===== config.mk =====
export PLATFORM = asap7
export DESIGN_NAME = mem_access_stage_flat
export DESIGN_NICKNAME = d
export VERILOG_FILES = /design/src/rtl/mem_access_stage_if.sv /design/src/rtl/mem_access_stage.sv /design/src/flat_wrapper.sv
export SDC_FILE = /design/constraint.sdc
export NUM_CORES = 1
export LEC_CHECK = 0
export BUFFER_PORTS_ARGS = -buffer_cell BUFx4_ASAP7_75t_R
export CAP_MARGIN = 20
export CELL_PAD_IN_SITES_DETAIL_PLACEMENT = 0
export CELL_PAD_IN_SITES_GLOBAL_PLACEMENT = 1
export CORE_UTILIZATION = 44
export CORNER = BC
export CTS_BUF_LIST = BUFx4_ASAP7_75t_R
export DETAILED_ROUTE_END_ITERATION = 10
export PLACE_DENSITY_LB_ADDON = 0.3
export RECOVER_POWER = 25
export SLEW_MARGIN = 20
export SYNTH_ARGS = -nofsm -noshare
export SYNTH_HDL_FRONTEND = slang
export SYNTH_SLANG_ARGS = --single-unit

===== constraint.sdc =====
# times in ps, capacitances in fF
create_clock -name clk -period 310 [get_ports clk]
set_clock_uncertainty 5 [all_clocks]
set_input_delay 62 -clock clk [delete_from_list [all_inputs] [get_ports clk]]
set_output_delay 62 -clock clk [all_outputs]
set_load 5 [all_outputs]

===== src/rtl/mem_access_stage_if.sv =====
// Interface bundling the memory-access stage's upstream handshake,
// data-memory req/ack bus and register-file writeback signals.
//
// Modports:
//   master - the stage itself: consumes execute-stage inputs and bus
//            responses; drives stall, the bus request side, writeback and
//            bus_err.
//   slave  - the environment (execute stage, memory, register file).
//
// Signal summary:
//   in_valid/in_mem_read/in_mem_write/in_addr/in_store_data/
//   in_reg_write/in_reg_addr/in_alu_value   execute -> stage
//   stall                                   stage -> execute
//   bus_req/bus_we/bus_addr/bus_wdata       stage -> memory
//   bus_ack/bus_rdata                       memory -> stage
//   writable/write_addr/write_value         stage -> register file
//   bus_err                                 stage -> fault logic (pulse)
interface mem_access_stage_if #(
  parameter int DATA_W = 16,
  parameter int REG_AW = 4,
  parameter int MEM_AW = 16
);
  logic              in_valid;
  logic              in_mem_read;
  logic              in_mem_write;
  logic [MEM_AW-1:0] in_addr;
  logic [DATA_W-1:0] in_store_data;
  logic              in_reg_write;
  logic [REG_AW-1:0] in_reg_addr;
  logic [DATA_W-1:0] in_alu_value;
  logic              stall;

  logic              bus_req;
  logic              bus_we;
  logic [MEM_AW-1:0] bus_addr;
  logic [DATA_W-1:0] bus_wdata;
  logic              bus_ack;
  logic [DATA_W-1:0] bus_rdata;

  logic              writable;
  logic [REG_AW-1:0] write_addr;
  logic [DATA_W-1:0] write_value;
  logic              bus_err;

  modport master (
    input  in_valid, in_mem_read, in_mem_write, in_addr, in_store_data,
           in_reg_write, in_reg_addr, in_alu_value,
           bus_ack, bus_rdata,
    output stall, bus_req, bus_we, bus_addr, bus_wdata,
           writable, write_addr, write_value, bus_err
  );

  modport slave (
    output in_valid, in_mem_read, in_mem_write, in_addr, in_store_data,
           in_reg_write, in_reg_addr, in_alu_value,
           bus_ack, bus_rdata,
    input  stall, bus_req, bus_we, bus_addr, bus_wdata,
           writable, write_addr, write_value, bus_err
  );
endinterface


===== src/rtl/mem_access_stage.sv =====
// Memory-access stage of the 16-bit pipeline, between execute and the
// register-file write port. Accepts one instruction per handshake, runs at
// most one data-memory transaction on a req/ack bus, stalls upstream while
// that transaction is in flight, and issues a one-cycle register write per
// retiring instruction. A bus transaction with no ack for TIMEOUT cycles is
// aborted with a one-cycle bus_err pulse and no writeback.
//
// Ports:
//   clk  - clock, all state updates on posedge
//   rst  - asynchronous active-low reset
//   mif  - mem_access_stage_if.master (upstream, bus, writeback, bus_err)
//
// state  | meaning
// -------+------------------------------------------------------------
// S_IDLE | ready; accepts in_valid, ALU ops retire the next cycle
// S_BUS  | memory transaction outstanding; stall and bus_req asserted
module mem_access_stage #(
  parameter int DATA_W  = 16,
  parameter int REG_AW  = 4,
  parameter int MEM_AW  = 16,
  parameter int TIMEOUT = 255
) (
  input  logic              clk,
  input  logic              rst,
  mem_access_stage_if.master mif
);

  typedef enum logic {S_IDLE, S_BUS} state_t;

  localparam logic [15:0] TIMEOUT_C = 16'(TIMEOUT);

  state_t            state_q, state_d;
  logic [15:0]       cnt_q, cnt_d, cnt_inc;
  logic              timeout_hit;

  logic              bus_we_q, bus_we_d;
  logic [MEM_AW-1:0] bus_addr_q, bus_addr_d;
  logic [DATA_W-1:0] bus_wdata_q, bus_wdata_d;
  logic              lat_reg_write_q, lat_reg_write_d;
  logic [REG_AW-1:0] lat_reg_addr_q, lat_reg_addr_d;

  logic              writable_q, writable_d;
  logic [REG_AW-1:0] write_addr_q, write_addr_d;
  logic [DATA_W-1:0] write_value_q, write_value_d;
  logic              bus_err_q, bus_err_d;

  // Saturating increment: the count can never wrap past TIMEOUT.
  always_comb begin
    cnt_inc     = (cnt_q >= TIMEOUT_C) ? cnt_q : cnt_q + 16'd1;
    timeout_hit = (cnt_inc >= TIMEOUT_C);
  end

  always_comb begin
    state_d         = state_q;
    cnt_d           = cnt_q;
    bus_we_d        = bus_we_q;
    bus_addr_d      = bus_addr_q;
    bus_wdata_d     = bus_wdata_q;
    lat_reg_write_d = lat_reg_write_q;
    lat_reg_addr_d  = lat_reg_addr_q;
    writable_d      = 1'b0;
    write_addr_d    = write_addr_q;
    write_value_d   = write_value_q;
    bus_err_d       = 1'b0;

    case (state_q)
      S_IDLE: begin
        cnt_d = '0;
        if (mif.in_valid) begin
          if (mif.in_mem_read || mif.in_mem_write) begin
            state_d         = S_BUS;
            // read+write together is treated as a store
            bus_we_d        = mif.in_mem_write;
            bus_addr_d      = mif.in_addr;
            bus_wdata_d     = mif.in_store_data;
            lat_reg_write_d = mif.in_reg_write;
            lat_reg_addr_d  = mif.in_reg_addr;
          end else if (mif.in_reg_write) begin
            writable_d    = 1'b1;
            write_addr_d  = mif.in_reg_addr;
            write_value_d = mif.in_alu_value;
          end
        end
      end

      S_BUS: begin
        cnt_d = cnt_inc;
        // ack on the timeout edge still completes normally
        if (mif.bus_ack) begin
          state_d = S_IDLE;
          cnt_d   = '0;
          if (!bus_we_q && lat_reg_write_q) begin
            writable_d    = 1'b1;
            write_addr_d  = lat_reg_addr_q;
            write_value_d = mif.bus_rdata;
          end
        end else if (timeout_hit) begin
          state_d   = S_IDLE;
          cnt_d     = '0;
          bus_err_d = 1'b1;
        end
      end

      default: begin
        state_d = S_IDLE;
        cnt_d   = '0;
      end
    endcase
  end

  always_ff @(posedge clk or negedge rst) begin
    if (!rst) begin
      state_q         <= S_IDLE;
      cnt_q           <= '0;
      bus_we_q        <= 1'b0;
      bus_addr_q      <= '0;
      bus_wdata_q     <= '0;
      lat_reg_write_q <= 1'b0;
      lat_reg_addr_q  <= '0;
      writable_q      <= 1'b0;
      write_addr_q    <= '0;
      write_value_q   <= '0;
      bus_err_q       <= 1'b0;
    end else begin
      state_q         <= state_d;
      cnt_q           <= cnt_d;
      bus_we_q        <= bus_we_d;
      bus_addr_q      <= bus_addr_d;
      bus_wdata_q     <= bus_wdata_d;
      lat_reg_write_q <= lat_reg_write_d;
      lat_reg_addr_q  <= lat_reg_addr_d;
      writable_q      <= writable_d;
      write_addr_q    <= write_addr_d;
      write_value_q   <= write_value_d;
      bus_err_q       <= bus_err_d;
    end
  end

  // stall/bus_req decode registered state only: no input-to-output path.
  assign mif.stall       = (state_q == S_BUS);
  assign mif.bus_req     = (state_q == S_BUS);
  assign mif.bus_we      = bus_we_q;
  assign mif.bus_addr    = bus_addr_q;
  assign mif.bus_wdata   = bus_wdata_q;
  assign mif.writable    = writable_q;
  assign mif.write_addr  = write_addr_q;
  assign mif.write_value = write_value_q;
  assign mif.bus_err     = bus_err_q;

endmodule


===== src/flat_wrapper.sv =====
// flat-port wrapper written by rule: the top's interface ports become plain ports
module mem_access_stage_flat 
#(
  parameter int DATA_W  = 16,
  parameter int REG_AW  = 4,
  parameter int MEM_AW  = 16,
  parameter int TIMEOUT = 255
)
  (clk, rst, mif_in_valid, mif_in_mem_read, mif_in_mem_write, mif_in_addr, mif_in_store_data, mif_in_reg_write, mif_in_reg_addr, mif_in_alu_value, mif_bus_ack, mif_bus_rdata, mif_stall, mif_bus_req, mif_bus_we, mif_bus_addr, mif_bus_wdata, mif_writable, mif_write_addr, mif_write_value, mif_bus_err);
  mem_access_stage_if #(.DATA_W(DATA_W), .REG_AW(REG_AW), .MEM_AW(MEM_AW)) mif_i ();
  input  logic clk;
  input  logic rst;
  input wire logic [$bits(mif_i.in_valid)-1:0] mif_in_valid;
  input wire logic [$bits(mif_i.in_mem_read)-1:0] mif_in_mem_read;
  input wire logic [$bits(mif_i.in_mem_write)-1:0] mif_in_mem_write;
  input wire logic [$bits(mif_i.in_addr)-1:0] mif_in_addr;
  input wire logic [$bits(mif_i.in_store_data)-1:0] mif_in_store_data;
  input wire logic [$bits(mif_i.in_reg_write)-1:0] mif_in_reg_write;
  input wire logic [$bits(mif_i.in_reg_addr)-1:0] mif_in_reg_addr;
  input wire logic [$bits(mif_i.in_alu_value)-1:0] mif_in_alu_value;
  input wire logic [$bits(mif_i.bus_ack)-1:0] mif_bus_ack;
  input wire logic [$bits(mif_i.bus_rdata)-1:0] mif_bus_rdata;
  output wire logic [$bits(mif_i.stall)-1:0] mif_stall;
  output wire logic [$bits(mif_i.bus_req)-1:0] mif_bus_req;
  output wire logic [$bits(mif_i.bus_we)-1:0] mif_bus_we;
  output wire logic [$bits(mif_i.bus_addr)-1:0] mif_bus_addr;
  output wire logic [$bits(mif_i.bus_wdata)-1:0] mif_bus_wdata;
  output wire logic [$bits(mif_i.writable)-1:0] mif_writable;
  output wire logic [$bits(mif_i.write_addr)-1:0] mif_write_addr;
  output wire logic [$bits(mif_i.write_value)-1:0] mif_write_value;
  output wire logic [$bits(mif_i.bus_err)-1:0] mif_bus_err;
  assign mif_i.in_valid = mif_in_valid;
  assign mif_i.in_mem_read = mif_in_mem_read;
  assign mif_i.in_mem_write = mif_in_mem_write;
  assign mif_i.in_addr = mif_in_addr;
  assign mif_i.in_store_data = mif_in_store_data;
  assign mif_i.in_reg_write = mif_in_reg_write;
  assign mif_i.in_reg_addr = mif_in_reg_addr;
  assign mif_i.in_alu_value = mif_in_alu_value;
  assign mif_i.bus_ack = mif_bus_ack;
  assign mif_i.bus_rdata = mif_bus_rdata;
  assign mif_stall = mif_i.stall;
  assign mif_bus_req = mif_i.bus_req;
  assign mif_bus_we = mif_i.bus_we;
  assign mif_bus_addr = mif_i.bus_addr;
  assign mif_bus_wdata = mif_i.bus_wdata;
  assign mif_writable = mif_i.writable;
  assign mif_write_addr = mif_i.write_addr;
  assign mif_write_value = mif_i.write_value;
  assign mif_bus_err = mif_i.bus_err;
  mem_access_stage #(.DATA_W(DATA_W), .REG_AW(REG_AW), .MEM_AW(MEM_AW), .TIMEOUT(TIMEOUT)) u_core (.clk(clk), .rst(rst), .mif(mif_i));
endmodule

==> results.sh, run 1 <==
export IMPL_cp_start_kind="flip-flop"
export IMPL_hold_buffers=0
export IMPL_grt_pass1_vias=3656
export IMPL_ir_drop_v=0.007111
export IMPL_status="completed"
export IMPL_hpwl_um=783.8
export IMPL_topRoutingLayerUsed="M5"
export IMPL_die_x_um=12.54
export IMPL_cp_buffers_inverters=3
export IMPL_ant_nets=0
export IMPL_syn_to_final_growth_pct=38.41
export IMPL_clock_fmax_ghz=3.775
export IMPL_die_area_um2=157.3
export IMPL_crit_fanout=18
export IMPL_synth_main_ff_cell="DFFASRHQNx1"
export IMPL_r2r_start="u_core.mif.bus_req"
export IMPL_postSynthCellCount=349
export IMPL_path_class="reg2out"
export IMPL_cts_root_buf="BUFx4"
export IMPL_powerDensity_nw_per_um2=18050
export IMPL_fillers=605
export IMPL_path_delay_family="flip-flops"
export IMPL_leakage_nw=34.24
export IMPL_ys_warn_count=1
export IMPL_min_path_type="in2reg"
export IMPL_placed_area_um2=66.30
export IMPL_required_ps=243
export IMPL_globalplace_congestion=0.5291
export IMPL_htreeDepth=3
export IMPL_antenna_cells=0
export IMPL_die_h_um=12.54
export IMPL_cpMaxStageDelayCell="DFFASRHQNx1"
export IMPL_grt_first_pass_wirelength_mm=1.708
export IMPL_post_route_period_util_pct=85.45
export IMPL_clockBufferDepth=2
export IMPL_synth_top_cell_area_share_pct=53.50
export IMPL_grt_overflow_total=0
export IMPL_holdWs_ps=28.68
export IMPL_clk_pin_slew_ps=17
export IMPL_finalWirelength_mm=1.057
export IMPL_slowest_delay_ps=77
export IMPL_maxSlewViolCount=0
export IMPL_synth_most_common_cell="AO21x1"
export IMPL_synth_common_cells="71 x AO21x1, 69 x DFFASRHQNx1, 63 x INVx1, 50 x AND2x2, 28 x OA21x2"
export IMPL_min_period_ps=264.9
export IMPL_clock_latency_ps=46
export IMPL_ys_top_cells_by_area="DFFASRHQNx1 54%, AO21x1 13%, AND2x2 8.9%"
export IMPL_finalSetupViolCount=0
export IMPL_startpoint="u_core.mif.bus_req"
export IMPL_worst_pin_slew_ps=241.3
export IMPL_cts_tree="done"
export IMPL_m2Wirelength_um=413
export IMPL_tns_ps=0
export IMPL_dp_cells=610
export IMPL_multi_input_area_um2=18.28
export IMPL_relSlewSlack_pct=24.60
export IMPL_yosys_register_bits=69
export IMPL_io_pins=132
export IMPL_layoutNonFillerInstCount=626
export IMPL_drtIter0Drc=77
export IMPL_stdcell_area_um2=67.67
export IMPL_hold_violations=0
export IMPL_placementRows=38
export IMPL_drive_gt1_share_pct=43.64
export IMPL_grt_use_total_pct=8.311
export IMPL_fin_nets=620
export IMPL_cts_repair_resized=0
export IMPL_cts_made_buffers=9
export IMPL_netlist_area_um2=48.89
export IMPL_dr_total_vias=3723
export IMPL_crit_path_cell_trace="INVx2, BUFx3, BUFx4"
export IMPL_grt_start_max_net_pins=70
export IMPL_viasPerCell=5.947
export IMPL_cts_setup_buffers=0
export IMPL_clkSinkCount=69
export IMPL_synthDistinctLibCells=25
export IMPL_dr_wl_m4_um=108
export IMPL_post_route_drc_count=0
export IMPL_coreArea_um2=107.5
export IMPL_min_delay_start="mif_in_reg_addr[2]"
export IMPL_seq_area_um2=26.16
export IMPL_fin_ws_ps=45.12
export IMPL_io_buffers=131
export IMPL_wl_m3_um=458
export IMPL_syn_area_per_cell_um2=0.1401
export IMPL_start_util_pct=45.48
export IMPL_async_flop_share_pct=100.0
export IMPL_grt_setup_unrepaired="false"
export IMPL_cap_violations=0
export IMPL_yosysSeqAreaShare_pct=53.50
export IMPL_crit_arrival_ps=198
export IMPL_wl_per_cell_um=1.688
export IMPL_synth_area_leader_cell="DFFASRHQNx1"
export IMPL_cp_end_kind="output port"
export IMPL_firstDrtPassIters=4
export IMPL_pre_cts_ws_ps=86.48
-- state kept, by name, summed over array words and instances, names as in the netlist --
signal	count
u_core.mif.bus_req	1
u_core.mif.bus_addr	16
u_core.mif.bus_wdata	16
u_core.cnt_q	8
u_core.mif.bus_we	1
u_core.mif.write_addr	4
u_core.mif.write_value	16
u_core.mif.writable	1
u_core.mif.bus_err	1
u_core.lat_reg_write_q	1
u_core.lat_reg_addr_q	4
-- per-layer routing --
layer | vias up | global-route usage [%]
M1 | 1422 | -
M2 | 1993 | 19.13
M3 | 224 | 14.03
M4 | 84 | 3.767
M5 | 0 | 4.707
M6 | 0 | 0
M7 | - | 0
-- area by class of cell --
type                            instances  share of cell area, %
Clock inverter                          6                 0.5602
Timing Repair Buffer                  136                  20.36
Inverter                               64                  4.159
Multi-Input combinational cell        196                  27.02
Sequential cell                        69                  38.66
Tie cell                               69                  4.460
Tap cell                               76                  3.275
Clock buffer                           10                  1.508
-- layout by cell type (no fill, tap or decap) --
cell,n
DFFASRHQNx1,69
BUFx3,5
OR3x4,1
AOI21x1,6
OR2x2,2
OA211x2,3
INVx4,1
NOR3x1,1
AND2x4,2
BUFx4,140
AND3x1,3
BUFx2,1
INVx1,63
OR4x1,6
OA21x2,28
NAND2x1,7
OR3x1,1
XNOR2x2,1
INVx2,6
NOR2x1,11
OAI21x1,2
TIEHIx1,69
AND2x2,50
AO21x1,71
AND4x1,1
-- report_power, final --
group          switching (mW)  internal [mW]
sequential             0.0391          0.410
clock                   0.120         0.0838
combinational           0.299          0.269
total                   0.459          0.763
-- metrics by stage --
stage / power (mW) / util, %
floorplan: 0.8090 / -
global placement: 1.024 / 61.68
CTS: 1.229 / 62.98
detailed placement: 1.028 / 61.68
global route: 1.261 / 62.95
finish: 1.221 / 62.95
-- kinds of logic (layout without fill, tap and decap cells) --
kind of cell | count (synthesis) | in the layout | share of synthesized area [%]
and+or+nand+nor | 85 | 85 | 15.90
DFF | 69 | 69 | 53.50
other | 1 | 69 | 0.08947
xor gates and xnor gates | 1 | 1 | 0.3281
AOI/OAI and AO/OA | 110 | 110 | 21.18
buffers and inverters | 83 | 216 | 9.007
-- worst paths after layout --
kind	to	slack (ps)	cells after the start
hold reg to reg	u_core.mif.write_addr[3]	35	1
setup / recovery	mif_bus_req	45	3
hold / removal	u_core.lat_reg_addr_q[2]	29	2
min in group asynchronous	u_core.mif.bus_wdata[11]	45	1
max in group asynchronous	u_core.mif.bus_wdata[2]	199	1
setup reg to reg	u_core.mif.bus_wdata[0]	82	4
No activity file was read; power rests on OpenSTA's default activity.
==> inputs of run 2 (changes only) <==
Settings changed: ABC_AREA set to 1, SETUP_SLACK_MARGIN set to 5.0.
==> run 2 against run 1 <==
  * Critical path depth down 1
  * Cell count up 1.3%
  * Power up 6.6%
  * Hold slack worse by 1.9 ps
  * Critical path type unchanged
==> results.sh, run 2 <==
export IMPL_synth_area_leader_cell="DFFASRHQNx1"
export IMPL_synth_xor_area_share_pct=0.9772
export IMPL_htreeDepth=3
export IMPL_synth_common_cells="78 x AO21x1, 74 x NOR2x1, 69 x DFFASRHQNx1, 64 x INVx1, 18 x BUFx2"
export IMPL_dr_wl_m4_um=85
export IMPL_slowest_delay_ps=74
export IMPL_clkSinkCount=69
export IMPL_hpwl_um=763.5
export IMPL_worst_pin_slew_ps=235.8
export IMPL_async_flop_share_pct=100.0
export IMPL_io_buffers=131
export IMPL_leakage_nw=31.91
export IMPL_tns_ps=0
export IMPL_finalPower_mw=1.302
export IMPL_grt_first_pass_wirelength_mm=1.613
export IMPL_hold_violations=0
export IMPL_yosysSeqAreaShare_pct=53.12
export IMPL_post_route_period_util_pct=85.39
export IMPL_fin_nets=628
export IMPL_cap_violations=0
export IMPL_die_x_um=12.58
export IMPL_cts_repair_resized=0
export IMPL_cts_setup_buffers=0
export IMPL_m2Wirelength_um=364
export IMPL_clockBufferDepth=2
export IMPL_cp_start_kind="flip-flop"
export IMPL_cp_end_kind="output port"
export IMPL_required_ps=243
export IMPL_min_period_ps=264.7
export IMPL_synth_compound_area_share_pct=15.75
export IMPL_multi_input_area_um2=18.98
export IMPL_fillers=591
export IMPL_post_route_drc_count=0
export IMPL_cpMaxStageDelayCell="DFFASRHQNx1"
export IMPL_synth_comb_area_leader="simple AND/OR/NAND/NOR gates"
export IMPL_synth_top_cell_area_share_pct=53.12
export IMPL_crit_fanout=14
export IMPL_die_area_um2=158.2
export IMPL_wl_per_cell_um=1.549
export IMPL_crit_arrival_ps=198
export IMPL_crit_path_cell_trace="INVx1, BUFx4"
export IMPL_clock_latency_ps=46
export IMPL_globalplace_congestion=0.5391
export IMPL_syn_to_final_growth_pct=39.26
export IMPL_yosys_register_bits=69
export IMPL_finalWirelength_um=982
export IMPL_clk_pin_slew_ps=18
export IMPL_final_common_cell="BUFx4"
export IMPL_drive_gt1_share_pct=33.15
export IMPL_netlist_area_um2=49.24
export IMPL_viasPerCell=5.596
export IMPL_synth_most_common_cell="AO21x1"
export IMPL_antenna_cells=0
export IMPL_pre_cts_ws_ps=90.33
export IMPL_seq_area_um2=26.16
export IMPL_maxSlewViolCount=0
export IMPL_grt_pass1_vias=3542
export IMPL_stdcell_area_um2=68.57
export IMPL_grt_start_max_net_pins=70
export IMPL_io_pins=132
export IMPL_ir_drop_v=0.007254
export IMPL_synth_adder_area_share_pct=0
export IMPL_dr_total_vias=3548
export IMPL_min_path_type="in2reg"
export IMPL_synth_main_ff_cell="DFFASRHQNx1"
export IMPL_grt_setup_unrepaired="false"
export IMPL_placed_area_um2=67.18
export IMPL_firstDrtPassIters=3
export IMPL_cts_made_buffers=9
export IMPL_wl_m3_um=433
export IMPL_ys_warn_count=1
export IMPL_grt_overflow_total=0
export IMPL_placementRows=38
export IMPL_status="completed"
export IMPL_synth_simple_gate_area_share_pct=21.71
export IMPL_die_h_um=12.58
export IMPL_final_cell_mix="140 x BUFx4, 78 x AO21x1, 73 x NOR2x1"
export IMPL_powerDensity_nw_per_um2=18980
export IMPL_drtIter0Drc=79
export IMPL_clock_fmax_ghz=3.778
export IMPL_coreArea_um2=108.0
export IMPL_start_util_pct=45.57
export IMPL_grt_use_total_pct=7.778
export IMPL_post_route_util_pct=63.47
export IMPL_ant_nets=0
export IMPL_hold_buffers=0
export IMPL_cts_root_buf="BUFx4"
export IMPL_cts_tree="done"
export IMPL_syn_area_per_cell_um2=0.1387
export IMPL_relSlewSlack_pct=26.32
export IMPL_finalSetupViolCount=0
export IMPL_path_class="reg2out"
export IMPL_ys_top_cells_by_area="DFFASRHQNx1 53%, AO21x1 14%, NOR2x1 13%"
export IMPL_synthDistinctLibCells=20
export IMPL_postSynthCellCount=355
export IMPL_fin_ws_ps=45.28
==> run 2: cell types whose count changed after synthesis, sizes merged, moves of 3 or more <==
cell / delta
AND2: -35
OR4: -6
NOR2: +69
XOR2: +3
AO21: +7
OA21: -27
AOI21: -4
NAND2: +3
==> run 2: per-stage QoR <==
stage / hold slack, ps / std cells
floorplan: 40.10 / 423
global placement: 46.85 / 618
detailed placement: 46.81 / 618
CTS: 25.80 / 634
global route: 23.41 / 634
finish: 26.73 / 634
==> run 2: final cells by class <==
type	count	share of cell area, %
Sequential cell	69	38.15
Multi-Input combinational cell	203	27.68
Timing Repair Buffer	137	20.39
Tie cell	69	4.401
Inverter	64	4.083
Tap cell	76	3.232
Clock buffer	10	1.488
Clock inverter	6	0.5741
==> run 2: cells by family after synthesis <==
kind of cell    count (synthesis)
xor+xnor                        3
simple gates                  114
flops                          69
other cells                     1
compound gates                 86
buf+inv                        82
==> run 2: final timing paths <==
kind	slack (ps)	startpoint	end	cells past startpoint
max	45	u_core.mif.bus_req	mif_bus_req	2
min	27	mif_in_store_data[6]	u_core.mif.bus_wdata[6]	2
max reg2reg	87	u_core.mif.bus_req	u_core.mif.write_addr[2]	5
min reg2reg	46	u_core.mif.bus_we	u_core.mif.bus_we	2
max in group asynchronous	196	rst	u_core.mif.bus_addr[2]	1
min in group asynchronous	52	rst	u_core.cnt_q[0]	1
==> run 2: per-layer routing <==
metal,global-route usage (%),vias to the layer above
M7,0,-
M6,0,0
M5,5.598,2
M4,2.860,95
M3,13.62,220
M2,16.89,1823
M1,-,1408
==> run 2: worst max-delay path: cells and delay by family, from the launching register on <==
kind / cells / cell delay (ps)
buffers and inverters: 2 / 75
flip-flops: 1 / 74
==> run 2: power by group <==
group	switching, mW	internal [mW]
registers	0.0746	0.416
clock network	0.119	0.0844
logic	0.308	0.300
total	0.501	0.800
==> inputs of run 3 (changes only) <==
--- a/config.mk
+++ b/config.mk
@@ -8,2 +8,3 @@
 export ABC_AREA = 1
+export ABC_CLOCK_PERIOD_IN_PS = 310
 export BUFFER_PORTS_ARGS = -buffer_cell BUFx4_ASAP7_75t_R
--- a/constraint.sdc
+++ b/constraint.sdc
@@ -5,2 +5,2 @@
 set_output_delay 62 -clock clk [all_outputs]
-set_load 5 [all_outputs]
+set_load 2 [all_outputs]
==> run 3 against run 2 <==
  * Sequential power barely moved
  * Sequential share of layout area up 0.065 points
  * Die area stayed put
  * Worst setup slack improved by 13 ps
  * Combinational power shrank 16%
  * Count of clock-buffer cells in the layout down 1
  * Sequential cell count did not move
  * Utilization down 0.11 points
  * Register-to-register slack worse by 12 ps
  * Fmax rose by 5.4%
==> results.sh, run 3 (same netlist as run 2, synthesis figures left out) <==
export IMPL_status="completed"
export IMPL_clk_pin_slew_ps=18
export IMPL_syn_to_final_growth_pct=39.03
export IMPL_io_pins=132
export IMPL_fin_nets=627
export IMPL_post_route_drc_count=0
export IMPL_final_common_cell="BUFx4"
export IMPL_cts_setup_buffers=0
export IMPL_cp_depth=2
export IMPL_htreeDepth=3
export IMPL_min_path_type="in2reg"
export IMPL_grtUsagem3_pct=13.98
export IMPL_clkSinkCount=69
export IMPL_antenna_cells=0
export IMPL_seqPwrFrac_pct=40.5
export IMPL_use_m2_pct=16.82
export IMPL_die_area_um2=158.2
export IMPL_finalWirelength_um=977
export IMPL_required_ps=243
export IMPL_path_class="reg2out"
export IMPL_switching_share_pct=33.97
export IMPL_relSlewSlack_pct=25.41
export IMPL_cp_start_kind="flip-flop"
export IMPL_crit_fanout=11
export IMPL_clock_latency_ps=46
export IMPL_placementRows=38
export IMPL_powerDensity_nw_per_um2=17580
export IMPL_cts_tree="done"
export IMPL_viasPerCell=5.562
export IMPL_hold_violations=0
export IMPL_dr_total_vias=3521
export IMPL_ff2ff_path_depth=5
export IMPL_io_buffers=131
export IMPL_ant_nets=0
export IMPL_drtIter0Drc=74
export IMPL_firstDrtPassIters=4
export IMPL_die_h_um=12.58
export IMPL_final_cell_mix="139 x BUFx4, 78 x AO21x1, 73 x NOR2x1"
export IMPL_tns_ps=0
export IMPL_slowest_delay_ps=66
export IMPL_path_delay_family="buffers and inverters"
export IMPL_grt_util_m4_pct=2.983
export IMPL_grt_setup_unrepaired="false"
export IMPL_p_clk_share_pct=17.3
export IMPL_die_x_um=12.58
export IMPL_coreArea_um2=108.0
export IMPL_crit_path_cell_trace="INVx1, BUFx4"
export IMPL_ir_drop_v=0.006667
export IMPL_cts_repair_resized=0
export IMPL_grt_first_pass_wirelength_mm=1.626
export IMPL_worst_pin_slew_ps=238.7
export IMPL_globalplace_congestion=0.5265
export IMPL_cp_end_kind="output port"
export IMPL_hold_path_depth=2
export IMPL_switching_power_uw=408.8
export IMPL_cpMaxStageDelayCell="DFFASRHQNx1"
export IMPL_clock_fmax_ghz=3.980
export IMPL_finalSetupViolCount=0
export IMPL_cts_made_buffers=9
export IMPL_drive_gt1_share_pct=33.03
export IMPL_grt_busiest_layer="M2"
export IMPL_post_route_period_util_pct=81.06
export IMPL_grt_start_max_net_pins=76
export IMPL_grt_use_total_pct=7.802
export IMPL_min_period_ps=251.3
export IMPL_hold_buffers=0
export IMPL_leakage_nw=31.81
export IMPL_cap_violations=0
export IMPL_cp_buffers_inverters=2
export IMPL_maxSlewViolCount=0
export IMPL_wl_per_cell_um=1.543
export IMPL_clockBufferDepth=2
export IMPL_post_route_util_pct=63.36
export IMPL_start_util_pct=45.57
export IMPL_p_int_uw=794.5
export IMPL_grt_overflow_total=0
export IMPL_p_comb_share_pct=42.2
export IMPL_hpwl_um=737.6
export IMPL_grt_pass1_vias=3564
export IMPL_cts_root_buf="BUFx4"
export IMPL_crit_arrival_ps=184
==> run 3: changes by cell type in the layout (fill, tap and decap cells not counted), sizes merged <==
cell / delta
BUF: -2
INV: +1
==> run 3: layer usage <==
metal  vias to the layer above  routed length [um]
M3                         214                 427
M7                           -                   0
M6                           0                   0
M2                        1798                 376
M1                        1406                   -
M5                           2                  87
M4                         101                  86
==> run 3: area by class of cell <==
cell class	count	area, um2
flip-flops and latches	69	26.16
tie cells	69	3.018
clock buffers	9	0.9185
fillers	620	39.58
multi-input cells	203	18.98
well taps	76	2.216
repair buffers	136	13.84
clock inverters	7	0.5249
inverters	64	2.799
==> run 3: final timing paths <==
path,from,to,slack (ps)
setup reg to reg,u_core.mif.bus_req,u_core.mif.bus_addr[5],75
max in group asynchronous,rst,u_core.mif.bus_wdata[0],197
setup / recovery,u_core.mif.bus_req,mif_bus_req,59
hold reg to reg,u_core.mif.bus_we,u_core.mif.bus_we,48
hold / removal,mif_in_store_data[12],u_core.mif.bus_wdata[12],26
min in group asynchronous,rst,u_core.cnt_q[1],55
==> run 3: power groups by stage <==
stage / combinational (mW) / clock, mW / sequential [mW]
after floorplan: 0.295 / 0 / 0.486
after global placement: 0.507 / 0 / 0.494
after detailed placement: 0.510 / 0 / 0.495
after CTS: 0.511 / 0.212 / 0.488
after global routing: 0.533 / 0.221 / 0.494
final: 0.508 / 0.208 / 0.488
==> run 3: through the flow <==
step / cell area (um2) / total power, mW / setup slack, ps / std cells / hold WS (ps)
after floorplan: 52.21 / 0.7815 / 102.1 / 423 / 40.10
after global placement: 67.04 / 1.001 / 93.29 / 617 / 47.75
after detailed placement: 67.04 / 1.005 / 88.83 / 617 / 47.71
after CTS: 68.48 / 1.211 / 54.88 / 633 / 24.94
after global routing: 68.45 / 1.248 / 47.87 / 633 / 23.74
final: 68.45 / 1.203 / 58.73 / 633 / 26.49
